File: src/rtl/crc_frame_pkg.sv
// ============================================================================
// crc_frame_pkg : shared FSM state type and single-bit CRC update function
// Revision: 1.0
// ============================================================================
`default_nettype none

package crc_frame_pkg;

  localparam int MAX_PW   = 32;
  localparam int MSB_W    = $clog2(MAX_PW);

  typedef enum logic [1:0] {
    IDLE = 2'd0,
    CALC = 2'd1,
    DATA = 2'd2,
    CRC  = 2'd3
  } state_e;

  // Operands are carried at MAX_PW; msb selects the live top bit of the register.
  function automatic logic [MAX_PW-1:0] crc_step(
    input logic [MAX_PW-1:0] crc,
    input logic              bit_in,
    input logic [MAX_PW-1:0] poly,
    input logic [MSB_W-1:0]  msb
  );
    logic fb;
    fb = crc[msb] ^ bit_in;
    return (crc << 1) ^ (fb ? poly : '0);
  endfunction

endpackage

`default_nettype wire

File: src/rtl/crc_frame_tx_if.sv
// ============================================================================
// crc_frame_tx_if : valid/ready word stream with end-of-frame marker
// Revision: 1.0
// ============================================================================
`default_nettype none

interface crc_frame_tx_if #(
  parameter int DW = 8
) ();

  logic [DW-1:0] data;
  logic          valid;
  logic          last;
  logic          ready;

  modport master (output data, output valid, output last, input  ready);
  modport slave  (input  data, input  valid, input  last, output ready);

endinterface

`default_nettype wire

File: src/rtl/crc_serial_core.sv
// ============================================================================
// crc_serial_core : PW-bit Galois CRC register, one message bit per enable
// Revision: 1.0
// ============================================================================
`default_nettype none

module crc_serial_core
  import crc_frame_pkg::*;
#(
  parameter int          PW   = 8,
  parameter logic [PW-1:0] POLY = 8'h07,
  parameter logic [PW-1:0] INIT = '0
) (
  input  wire logic          clk,
  input  wire logic          rst_b,
  input  wire logic          init,
  input  wire logic          shift_en,
  input  wire logic          bit_in,
  output      logic [PW-1:0] crc_out
);

  logic [PW-1:0] crc_q;
  logic [PW-1:0] crc_d;

  always_comb begin
    crc_d = crc_q;
    if (init) begin
      crc_d = INIT;
    end else if (shift_en) begin
      crc_d = PW'(crc_step(MAX_PW'(crc_q), bit_in, MAX_PW'(POLY), MSB_W'(PW - 1)));
    end
  end

  always_ff @(posedge clk or negedge rst_b) begin
    if (!rst_b) begin
      crc_q <= INIT;
    end else begin
      crc_q <= crc_d;
    end
  end

  assign crc_out = crc_q;

endmodule

`default_nettype wire

File: src/rtl/crc_frame_tx.sv
// ============================================================================
// crc_frame_tx : forwards frame words unchanged and appends a bit-serial CRC word
// Revision: 1.0
// ============================================================================
`default_nettype none

module crc_frame_tx
  import crc_frame_pkg::*;
#(
  parameter int            DW     = 8,
  parameter int            PW     = 8,
  parameter logic [PW-1:0] POLY   = 8'h07,
  parameter logic [PW-1:0] INIT   = '0,
  parameter logic [PW-1:0] XOROUT = '0
) (
  input wire logic       clk,
  input wire logic       rst_b,
  crc_frame_tx_if.slave  s,
  crc_frame_tx_if.master m
);

  localparam int CW = $clog2(DW) + 1;

  state_e          state_q, state_d;
  logic [CW-1:0]   cnt_q,   cnt_d;
  logic [DW-1:0]   word_q,  word_d;
  logic [DW-1:0]   shift_q, shift_d;
  logic            last_q,  last_d;

  logic            crc_init;
  logic            shift_en;
  logic [PW-1:0]   crc_val;

  logic            s_ready_w;
  logic            m_valid_w;
  logic            m_last_w;
  logic [DW-1:0]   m_data_w;

  crc_serial_core #(
    .PW   (PW),
    .POLY (POLY),
    .INIT (INIT)
  ) u_core (
    .clk      (clk),
    .rst_b    (rst_b),
    .init     (crc_init),
    .shift_en (shift_en),
    .bit_in   (shift_q[DW-1]),
    .crc_out  (crc_val)
  );

  always_comb begin
    state_d   = state_q;
    cnt_d     = cnt_q;
    word_d    = word_q;
    shift_d   = shift_q;
    last_d    = last_q;
    crc_init  = 1'b0;
    shift_en  = 1'b0;
    s_ready_w = 1'b0;
    m_valid_w = 1'b0;
    m_last_w  = 1'b0;
    m_data_w  = '0;

    unique case (state_q)
      IDLE: begin
        s_ready_w = 1'b1;
        if (s.valid) begin
          word_d  = s.data;
          shift_d = s.data;
          last_d  = s.last;
          cnt_d   = CW'(DW);
          state_d = CALC;
        end
      end
      CALC: begin
        // The counter parks at 1 on the final shift so it never underflows.
        shift_en = 1'b1;
        shift_d  = shift_q << 1;
        if (cnt_q == CW'(1)) begin
          state_d = DATA;
        end else begin
          cnt_d = cnt_q - CW'(1);
        end
      end
      DATA: begin
        m_valid_w = 1'b1;
        m_data_w  = word_q;
        if (m.ready) begin
          state_d = last_q ? CRC : IDLE;
        end
      end
      CRC: begin
        m_valid_w = 1'b1;
        m_last_w  = 1'b1;
        m_data_w  = DW'(crc_val ^ XOROUT);
        if (m.ready) begin
          crc_init = 1'b1;
          state_d  = IDLE;
        end
      end
      default: begin
        state_d = IDLE;
      end
    endcase
  end

  always_ff @(posedge clk or negedge rst_b) begin
    if (!rst_b) begin
      state_q <= IDLE;
      cnt_q   <= '0;
      word_q  <= '0;
      shift_q <= '0;
      last_q  <= 1'b0;
    end else begin
      state_q <= state_d;
      cnt_q   <= cnt_d;
      word_q  <= word_d;
      shift_q <= shift_d;
      last_q  <= last_d;
    end
  end

  assign s.ready = s_ready_w;
  assign m.valid = m_valid_w;
  assign m.last  = m_last_w;
  assign m.data  = m_data_w;

endmodule

`default_nettype wire

File: src/flat_wrapper.sv
// flat-port wrapper written by rule: the top's interface ports become plain ports
module crc_frame_tx_flat import crc_frame_pkg::*;
#(
  parameter int            DW     = 8,
  parameter int            PW     = 8,
  parameter logic [PW-1:0] POLY   = 8'h07,
  parameter logic [PW-1:0] INIT   = '0,
  parameter logic [PW-1:0] XOROUT = '0
)
  (clk, rst_b, s_data, s_valid, s_last, s_ready, m_data, m_valid, m_last, m_ready);
  crc_frame_tx_if #(.DW(DW)) s_i ();
  crc_frame_tx_if #(.DW(DW)) m_i ();
  input wire logic clk;
  input wire logic rst_b;
  input wire logic [$bits(s_i.data)-1:0] s_data;
  input wire logic [$bits(s_i.valid)-1:0] s_valid;
  input wire logic [$bits(s_i.last)-1:0] s_last;
  output wire logic [$bits(s_i.ready)-1:0] s_ready;
  output wire logic [$bits(m_i.data)-1:0] m_data;
  output wire logic [$bits(m_i.valid)-1:0] m_valid;
  output wire logic [$bits(m_i.last)-1:0] m_last;
  input wire logic [$bits(m_i.ready)-1:0] m_ready;
  assign s_i.data = s_data;
  assign s_i.valid = s_valid;
  assign s_i.last = s_last;
  assign s_ready = s_i.ready;
  assign m_data = m_i.data;
  assign m_valid = m_i.valid;
  assign m_last = m_i.last;
  assign m_i.ready = m_ready;
  crc_frame_tx #(.DW(DW), .PW(PW), .POLY(POLY), .INIT(INIT), .XOROUT(XOROUT)) u_core (.clk(clk), .rst_b(rst_b), .s(s_i), .m(m_i));
endmodule
File: config.mk
export PLATFORM = asap7
export DESIGN_NAME = crc_frame_tx_flat
export DESIGN_NICKNAME = d
export VERILOG_FILES = /design/src/rtl/crc_frame_pkg.sv /design/src/rtl/crc_frame_tx_if.sv /design/src/rtl/crc_serial_core.sv /design/src/rtl/crc_frame_tx.sv /design/src/flat_wrapper.sv
export SDC_FILE = /design/constraint.sdc
export NUM_CORES = 1
export LEC_CHECK = 0
export ABC_AREA = 0
export BUFFER_PORTS_ARGS = -buffer_cell BUFx2_ASAP7_75t_R
export CORE_MARGIN = 0.5
export CORE_UTILIZATION = 60
export CORNER = TC
export CTS_BUF_LIST = BUFx2_ASAP7_75t_R BUFx4_ASAP7_75t_R BUFx8_ASAP7_75t_R
export DETAILED_ROUTE_END_ITERATION = 8
export PLACE_DENSITY_LB_ADDON = 0.15
export SLEW_MARGIN = 20
export SYNTH_ARGS = -nofsm -noshare
export SYNTH_HDL_FRONTEND = slang
export SYNTH_HIERARCHICAL = 1
export SYNTH_MINIMUM_KEEP_SIZE = 0
export SYNTH_SLANG_ARGS = --single-unit
File: constraint.sdc
# times in ps, capacitances in fF
create_clock -name clk -period 445 [get_ports clk]
set_clock_uncertainty 10 [all_clocks]
set_input_delay 89 -clock clk [delete_from_list [all_inputs] [get_ports clk]]
set_output_delay 89 -clock clk [all_outputs]
set_load 2 [all_outputs]
==> results.yml, run 1 <==
cts:
  cts_buffer_depth: 2
  cts_root_buf: "BUFx2"
  numCtsBuffers: 5
  clk_transition_reported_paths_ps: 28
  hold_buffers: 0
  htreeDepth: 2
  clk_latency_ps: 50
  cts_setup_buffers: 0
  ctsResizeCount: 0
  cts_tree: "built"
  cts_sinks: 31
power_and_ir_drop:
  switching_share: 0.403
  power.internal_w: 0.000311
  switching_power_w: 0.000209
  peakVddDrop_mv: 3.60
  pwr-share-clk: 0.108
  p_leak_nw: 18.4
  pwr-share-seq: 0.359
  power.share.combinational: 0.533
  power_density_nw_per_um2: 17500
timing:
  drv_slew: 0
  max_freq_mhz: 2570
  period_minus_slack_ps: 389
  period_share: 0.873
  setup_violations: 0
  hold_viol_final: 0
  relSlewSlack: 0.434
  setup_tns_ps: 0
  rsz0062_at_grt: "no"
  worst_pin_slew_ps: 181
placement:
  dpl.hpwl_um: 332
  portBuffers: 23
  gp_congestion: 0.488
floorplanning:
  die_y_um: 7.56
  core_sq_um: 42.0
  rows: 24
  die_area_sq_um: 57.2
  chipWidth_um: 7.56
  initial_core_util: 0.615
  io_pins: 24
drt:
  drc: 0
  vias: 1794
  drtIter0Drc: 41
  ant_nets: 0
  drt-wirelength-per-cell_um: 1.57
  firstDrtPassIters: 4
  viasPerCell: 6.34
  wl_um: 445
worst_setup_path:
  path_buf_inv: 3
  end_kind: "primary output"
  critical-path-top-delay-family: "buffers and inverters"
  crit_type: "reg -> out"
  cp.arrival_ps: 290
  critPathLaunchType: "flip-flop"
  cp_data_required_time_ps: 346
  path_cells: "BUFx3 -> INVx2 -> NOR2x1 -> AO21x1 -> AND2x2 -> BUFx2"
  crit_fanout: 22
  crit_path_top_delay_cell: "DFFASRHQNx1"
  cp_slowest_stage_delay_ps: 59
finish:
  insertedDiodeCount: 0
  fin_util: 0.710
  drive_gt1_frac: 0.311
  seq_area_sq_um: 11.8
  fin_nets: 247
  fillers: 225
  multiInputGateArea_sq_um: 11.5
  area_growth_pct: 15.3
worst_hold_path:
  min_path_type: "in -> reg"
global_route:
  grt_pass1_wl_um: 741
  grt_pass1_vias: 1689
  grt_usage: 0.104
  grt_max_degree: 32
  grt_overflow: 0
job:
  maxCapViolCount: 0
synth:
  ys_seq_area_frac: 0.455
  ys_seq_elements: 31
  synth.distinct_cells: 29
  yosysWarnings: 34
  syn_inst: 184
  synth_area_sq_um: 25.8
  syn_area_per_cell_sq_um: 0.140
run_status:
  outcome: "finished, final reports clean"
-- stage by stage --
stage | power, W | area [sq um] | cells | setup slack (ps) | hold slack (ps)
2_1_floorplan | 0.000446 | 27.1 | 213 | 172 | 44.7
3_3_place_gp | 0.000458 | 29.0 | 275 | 122 | 47.1
3_5_place_dp | 0.000465 | 29.0 | 275 | 115 | 48.0
4_1_cts | 0.000519 | 29.8 | 283 | 56.0 | 44.4
5_1_grt | 0.000536 | 29.8 | 283 | 44.1 | 42.5
6_report | 0.000520 | 29.8 | 283 | 56.4 | 46.0
-- flip-flops by register name, summed over array words and instances, names as in the netlist --
name	count
u_core/state_q	2
u_core/u_core/crc_out	8
u_core/cnt_q	4
u_core/shift_q	8
u_core/word_q	8
u_core/last_q	1
-- cell type report --
class	count	share of cell area
Tap cell	48	0.0470
Sequential cell	31	0.394
Tie cell	31	0.0455
Clock buffer	8	0.0264
Timing Repair Buffer	24	0.0592
Inverter	26	0.0426
Multi-Input combinational cell	115	0.385
-- power groups by stage --
stage	clock network (W)	registers [W]	logic (W)
global placement	0	0.000188	0.000270
detailed placement	0	0.000190	0.000275
floorplan	0	0.000181	0.000265
finish	0.0000560	0.000187	0.000277
CTS	0.0000560	0.000187	0.000276
global route	0.0000581	0.000189	0.000289
-- placed cells by master, fill, tap and decap left out, drive strengths merged --
master / synthesis / final
XOR2: 2 / 2
AOI22: 2 / 2
OA21: 4 / 4
AOI21: 8 / 8
OA211: 15 / 15
AND4: 3 / 3
OAI21: 3 / 3
NOR2: 21 / 21
BUF: 10 / 32
DFFASRHQN: 31 / 31
INV: 26 / 26
AO21: 17 / 17
XNOR2: 1 / 1
AO221: 2 / 2
AND2: 10 / 10
TIEHI: 2 / 31
OR2: 1 / 1
OR3: 10 / 10
AND3: 8 / 8
NAND2: 8 / 8
-- metal layers --
metal / vias to the layer above / track usage / routed length (um)
M1: 677 / - / -
M2: 997 / 0.228 / 163
M3: 102 / 0.209 / 230
M4: 18 / 0.0356 / 37
M5: 0 / 0.0343 / 14
M6: 0 / 0 / 0
M7: - / 0 / 0
-- cell usage after synthesis --
cell type | count | area, sq um
NOR2x1 | 21 | 1.84
AO221x1 | 1 | 0.146
AND4x1 | 3 | 0.306
AOI21x1 | 8 | 0.933
XOR2x2 | 2 | 0.321
DFFASRHQNx1 | 31 | 11.8
OR3x1 | 9 | 0.787
BUFx2 | 2 | 0.146
BUFx6f | 4 | 0.583
AND2x2 | 10 | 0.875
OA21x2 | 4 | 0.408
AOI22x1 | 2 | 0.292
XNOR2x1 | 1 | 0.175
INVx2 | 4 | 0.233
OAI21x1 | 3 | 0.350
TIEHIx1 | 2 | 0.0875
OA211x2 | 15 | 1.75
AO221x2 | 1 | 0.160
AND3x1 | 8 | 0.700
NAND2x1 | 7 | 0.612
INVx3 | 1 | 0.0729
INVx4 | 1 | 0.0875
OR2x2 | 1 | 0.0875
AO21x1 | 17 | 1.49
BUFx12f | 1 | 0.262
OR3x2 | 1 | 0.102
BUFx3 | 3 | 0.262
NAND2x2 | 1 | 0.146
INVx1 | 20 | 0.875
-- cells by family (layout without fill, tap and decap cells) --
| logic type | after synthesis | count (layout) | synth area share |
|---|---|---|---|
| buf+inv | 36 | 58 | 0.0976 |
| simple gates | 61 | 61 | 0.211 |
| other cells | 2 | 31 | 0.00339 |
| compound gates | 51 | 51 | 0.214 |
| flops | 31 | 31 | 0.455 |
| xor+xnor | 3 | 3 | 0.0192 |
-- worst paths after layout --
check / cells past startpoint / from / slack [ps] / end
worst min-delay path: 2 / s_last / 46 / u_core/last_q
worst max register to register: 6 / u_core/state_q[0] / 111 / u_core/cnt_q[2]
worst min register to register: 1 / u_core/shift_q[3] / 47 / u_core/shift_q[3]
max in group asynchronous: 1 / rst_b / 347 / u_core/shift_q[5]
worst max-delay path: 6 / u_core/state_q[0] / 56 / m_data[7]
min in group asynchronous: 1 / rst_b / 46 / u_core/u_core/crc_out[1]
Power figures use the tool's default switching activity.
==> run 2: changes to the inputs <==
CORE_UTILIZATION = 43   (was 60)
MAX_ROUTING_LAYER = M5   (was unset)
==> results.yml, run 2 (synthesis gave the netlist of run 1 again) <==
drt:
  drt-wirelength-per-cell_um: 1.47
  wl_um: 429
  drc: 0
  wl_m4_um: 27
  viasPerCell: 6.03
  wl_m2_um: 192
  firstDrtPassIters: 4
  drtIter0Drc: 43
  vias: 1756
  ant_nets: 0
  routed-wl-m3_um: 196
global_route:
  grt.busiest_layer: "M2"
  grt_pass1_vias: 1628
  grtUsagem2: 0.181
  grt_overflow: 0
  grt_pass1_wl_um: 711
  grt_usage: 0.0955
  m3_usage: 0.136
  use_m4: 0.0199
  grt_max_degree: 32
floorplanning:
  die_y_um: 8.75
  chipWidth_um: 8.75
  core_sq_um: 58.0
  initial_core_util: 0.446
  io_pins: 24
  die_area_sq_um: 76.6
  rows: 28
worst_setup_path:
  end_kind: "primary output"
  cp.arrival_ps: 284
  crit_type: "reg -> out"
  critPathLaunchType: "flip-flop"
  crit_fanout: 22
  r2r_start: "u_core/state_q[0]"
  r2r_cells: 6
  cp_data_required_time_ps: 346
  rrSetupSlack_ps: 105
  rr_endpoint: "u_core/cnt_q[2]"
finish:
  fin_nets: 248
  area_growth_pct: 15.9
  final_area_sq_um: 29.9
  layout_common_cells: "DFFASRHQNx1, TIEHIx1, BUFx2"
  drive_gt1_frac: 0.311
  multiInputGateArea_sq_um: 11.5
  insertedDiodeCount: 0
  seq_area_sq_um: 11.8
  fillers: 326
timing:
  setup_tns_ps: 0
  drv_slew: 0
  setup_violations: 0
  period_minus_slack_ps: 383
  rsz0062_at_grt: "no"
  hold_viol_final: 0
  relSlewSlack: 0.523
  worst_pin_slew_ps: 152
  period_share: 0.860
  max_freq_mhz: 2610
  worst_hold_slack_ps: 45.3
worst_hold_path:
  holdPathStages: 1
  holdPathEnd: "u_core/shift_q[0]"
  min_path_type: "reg -> reg"
  hp-start: "u_core/shift_q[0]"
cts:
  cts_buffer_depth: 2
  hold_buffers: 0
  numCtsBuffers: 5
  cts_setup_buffers: 0
  cts_root_buf: "BUFx2"
  htreeDepth: 2
  cts_tree: "built"
  cts_sinks: 31
  clk_latency_ps: 49
  ctsResizeCount: 0
  clk_transition_reported_paths_ps: 29
placement:
  dpl.hpwl_um: 314
  portBuffers: 23
  dpl-instance-area_sq_um: 29.3
  gp_congestion: 0.583
power_and_ir_drop:
  power_density_nw_per_um2: 17000
  p_leak_nw: 18.3
  peakVddDrop_mv: 2.77
run_status:
  outcome: "finished, final reports clean"
job:
  maxCapViolCount: 0
[run 2: cell count changes in the layout (fill, tap and decap cells not counted)]
cell / change
INVx2: +1
BUFx3: +1
BUFx8: -1
BUFx2: -1
[run 2: final cells by class]
| type | instances | area share |
|---|---|---|
| Sequential cell | 31 | 0.393 |
| Multi-Input combinational cell | 115 | 0.383 |
| Timing Repair Buffer | 25 | 0.0619 |
| Tap cell | 56 | 0.0546 |
| Tie cell | 31 | 0.0453 |
| Inverter | 26 | 0.0424 |
| Clock buffer | 6 | 0.0180 |
| Clock inverter | 1 | 0.00195 |
[run 2: worst max path at each step]
| stage | start | to | slack [ps] | depth (start not counted) |
|---|---|---|---|---|
| final | u_core/state_q[0] | m_data[7] | 62 | 6 |
| after CTS | u_core/state_q[0] | m_data[7] | 60 | 6 |
| after floorplan | u_core/state_q[0] | m_data[7] | 172 | 5 |
| after global placement | u_core/state_q[0] | u_core/cnt_q[2] | 115 | 6 |
| after global routing | u_core/state_q[0] | m_data[7] | 49 | 6 |
| after detailed placement | u_core/state_q[0] | u_core/cnt_q[2] | 111 | 6 |
[run 2: critical path: stages (launching register included)]
cell and delay [ps]:
DFFASRHQNx1 59, BUFx3 32, INVx2 51, NOR2x1 25, AO21x1 25, AND2x2 19, BUFx2 21
[run 2: per-layer routing]
| metal | up-vias | part of all wire |
|---|---|---|
| M7 | - | 0 |
| M6 | 0 | 0 |
| M5 | 0 | 0.030 |
| M4 | 21 | 0.063 |
| M3 | 88 | 0.46 |
| M2 | 970 | 0.45 |
| M1 | 677 | - |
[run 2: through the flow]
stage | setup slack, ps | total power, W | std cells | util
floorplan | 172 | 0.000446 | 213 | -
global placement | 115 | 0.000463 | 284 | 0.506
detailed placement | 111 | 0.000464 | 284 | 0.506
CTS | 59.6 | 0.000510 | 291 | 0.516
global route | 49.0 | 0.000528 | 291 | 0.516
finish | 62.1 | 0.000508 | 291 | 0.516
[run 2: where the power goes]
part,internal (W),leakage (nW),switching (W)
Sequential,0.000145,5.45,0.0000418
Combinational,0.000138,12.2,0.000137
Clock,0.0000195,0.631,0.0000269
==> run 3: changes to the inputs <==
==> constraint.sdc (replaced) <==
# times in ps, capacitances in fF
create_clock -name clk -period 445 [get_ports clk]
set_clock_uncertainty 10 [all_clocks]
set_input_delay 0 -clock clk [delete_from_list [all_inputs] [get_ports clk]]
set_output_delay 0 -clock clk [all_outputs]
set_load 2 [all_outputs]
==> results.yml, run 3 (synthesis gave the netlist of run 1 again) <==
placement:
  preCtsSetupSlack_ps: 132
  dpl.hpwl_um: 307
  dpl-instance-area_sq_um: 29.3
  gp_congestion: 0.534
  portBuffers: 23
drt:
  drt-wirelength-per-cell_um: 1.35
  ant_nets: 0
  firstDrtPassIters: 3
  drtIter0Drc: 29
  vias: 1857
  viasPerCell: 5.66
  wl_um: 442
  drc: 0
run_status:
  outcome: "finished, final reports clean"
cts:
  clk_latency_ps: 50
  cts_buffer_depth: 2
  cts_root_buf: "BUFx2"
  clk_transition_reported_paths_ps: 29
  ctsResizeCount: 0
  cts_sinks: 31
  hold_buffers: 36
  cts_tree: "built"
  cts_setup_buffers: 0
  numCtsBuffers: 5
  htreeDepth: 2
worst_setup_path:
  crit_type: "reg -> reg"
  end_kind: "flip-flop"
  cp.arrival_ps: 369
  cp_data_required_time_ps: 482
  r2r_start: "u_core/state_q[1]"
  crit_fanout: 16
  critPathLaunchType: "flip-flop"
  startpoint: "u_core/state_q[1]"
global_route:
  grt_pass1_wl_um: 755
  grt_max_degree: 32
  grt_usage: 0.101
  grt_pass1_vias: 1729
  grt_overflow: 0
floorplanning:
  io_pins: 24
  core_sq_um: 58.0
  die_area_sq_um: 76.6
  initial_core_util: 0.446
  chipWidth_um: 8.75
  rows: 28
  die_y_um: 8.75
timing:
  period_minus_slack_ps: 332
  period_share: 0.745
  hold_viol_final: 0
  setup_tns_ps: 0
  relSlewSlack: 0.523
  rsz0062_at_grt: "no"
  drv_slew: 0
  fin_ws_ps: 113
  worst_pin_slew_ps: 153
  max_freq_mhz: 3020
  setup_violations: 0
power_and_ir_drop:
  p_leak_nw: 20.7
  peakVddDrop_mv: 2.62
  power_density_nw_per_um2: 16200
finish:
  final_area_sq_um: 32.5
  drive_gt1_frac: 0.404
  layout_common_cells: "BUFx2, DFFASRHQNx1, TIEHIx1"
  insertedDiodeCount: 0
  area_growth_pct: 25.9
  final_common_cell: "BUFx2"
  fillers: 339
  fin_nets: 284
job:
  maxCapViolCount: 0
worst_hold_path:
  min_path_type: "in -> async"
==> run 3: cell types whose count changed in the layout (fill, tap and decap cells not counted), sizes merged <==
cell | previous run | this run
BUF | 31 | 68
==> run 3: critical path, stage by stage, from the launching register on <==
cell	delay (ps)
DFFASRHQNx1	116
AND3x1	104
BUFx3	45
NOR2x1	11
AO21x1	23
BUFx2	18
==> run 3: metrics by stage <==
step | instances | hold slack, ps | utilization | power [W]
final | 328 | 1.88 | 0.561 | 0.000525
after detailed placement | 284 | 16.3 | 0.506 | 0.000464
after CTS | 328 | 2.37 | 0.561 | 0.000527
after global routing | 328 | 3.62 | 0.561 | 0.000547
after global placement | 284 | 16.0 | 0.506 | 0.000463
after floorplan | 213 | -31.2 | - | 0.000446
==> run 3: area by class of cell <==
type	count	area, sq um	share of cell area
clock inverters	1	0.0583	0.00179
clock buffers	7	0.510	0.0157
inverters	26	1.27	0.0390
well taps	56	1.63	0.0502
tie cells	31	1.36	0.0417
repair buffers	61	4.48	0.138
flip-flops and latches	31	11.8	0.361
multi-input cells	115	11.5	0.353
==> run 3: worst paths after layout <==
path                            slack (ps)  depth (start not counted)                        to
worst min register to register          46                          1         u_core/shift_q[5]
max in group asynchronous              387                          4         u_core/shift_q[3]
worst max-delay path                   113                          5          u_core/word_q[4]
min in group clk                         4                          5         u_core/state_q[1]
worst min-delay path                     2                          4  u_core/u_core/crc_out[7]
worst max register to register         113                          5          u_core/word_q[4]
==> run 3: layer usage <==
| layer | vias up | routed length, um | global-route usage |
|---|---|---|---|
| M1 | 751 | - | - |
| M2 | 993 | 200 | 0.200 |
| M3 | 94 | 196 | 0.136 |
| M4 | 19 | 31 | 0.0204 |
| M5 | 0 | 14 | 0.0309 |
| M6 | 0 | 0 | - |
| M7 | - | 0 | - |
==> run 3: power breakdown <==
part           internal [W]  switching, W  leakage [nW]   total, W
registers          0.000145     0.0000457          5.45   0.000191
logic              0.000154      0.000137          14.8   0.000291
clock network     0.0000164     0.0000272         0.529  0.0000436
total              0.000315      0.000210          20.7   0.000525
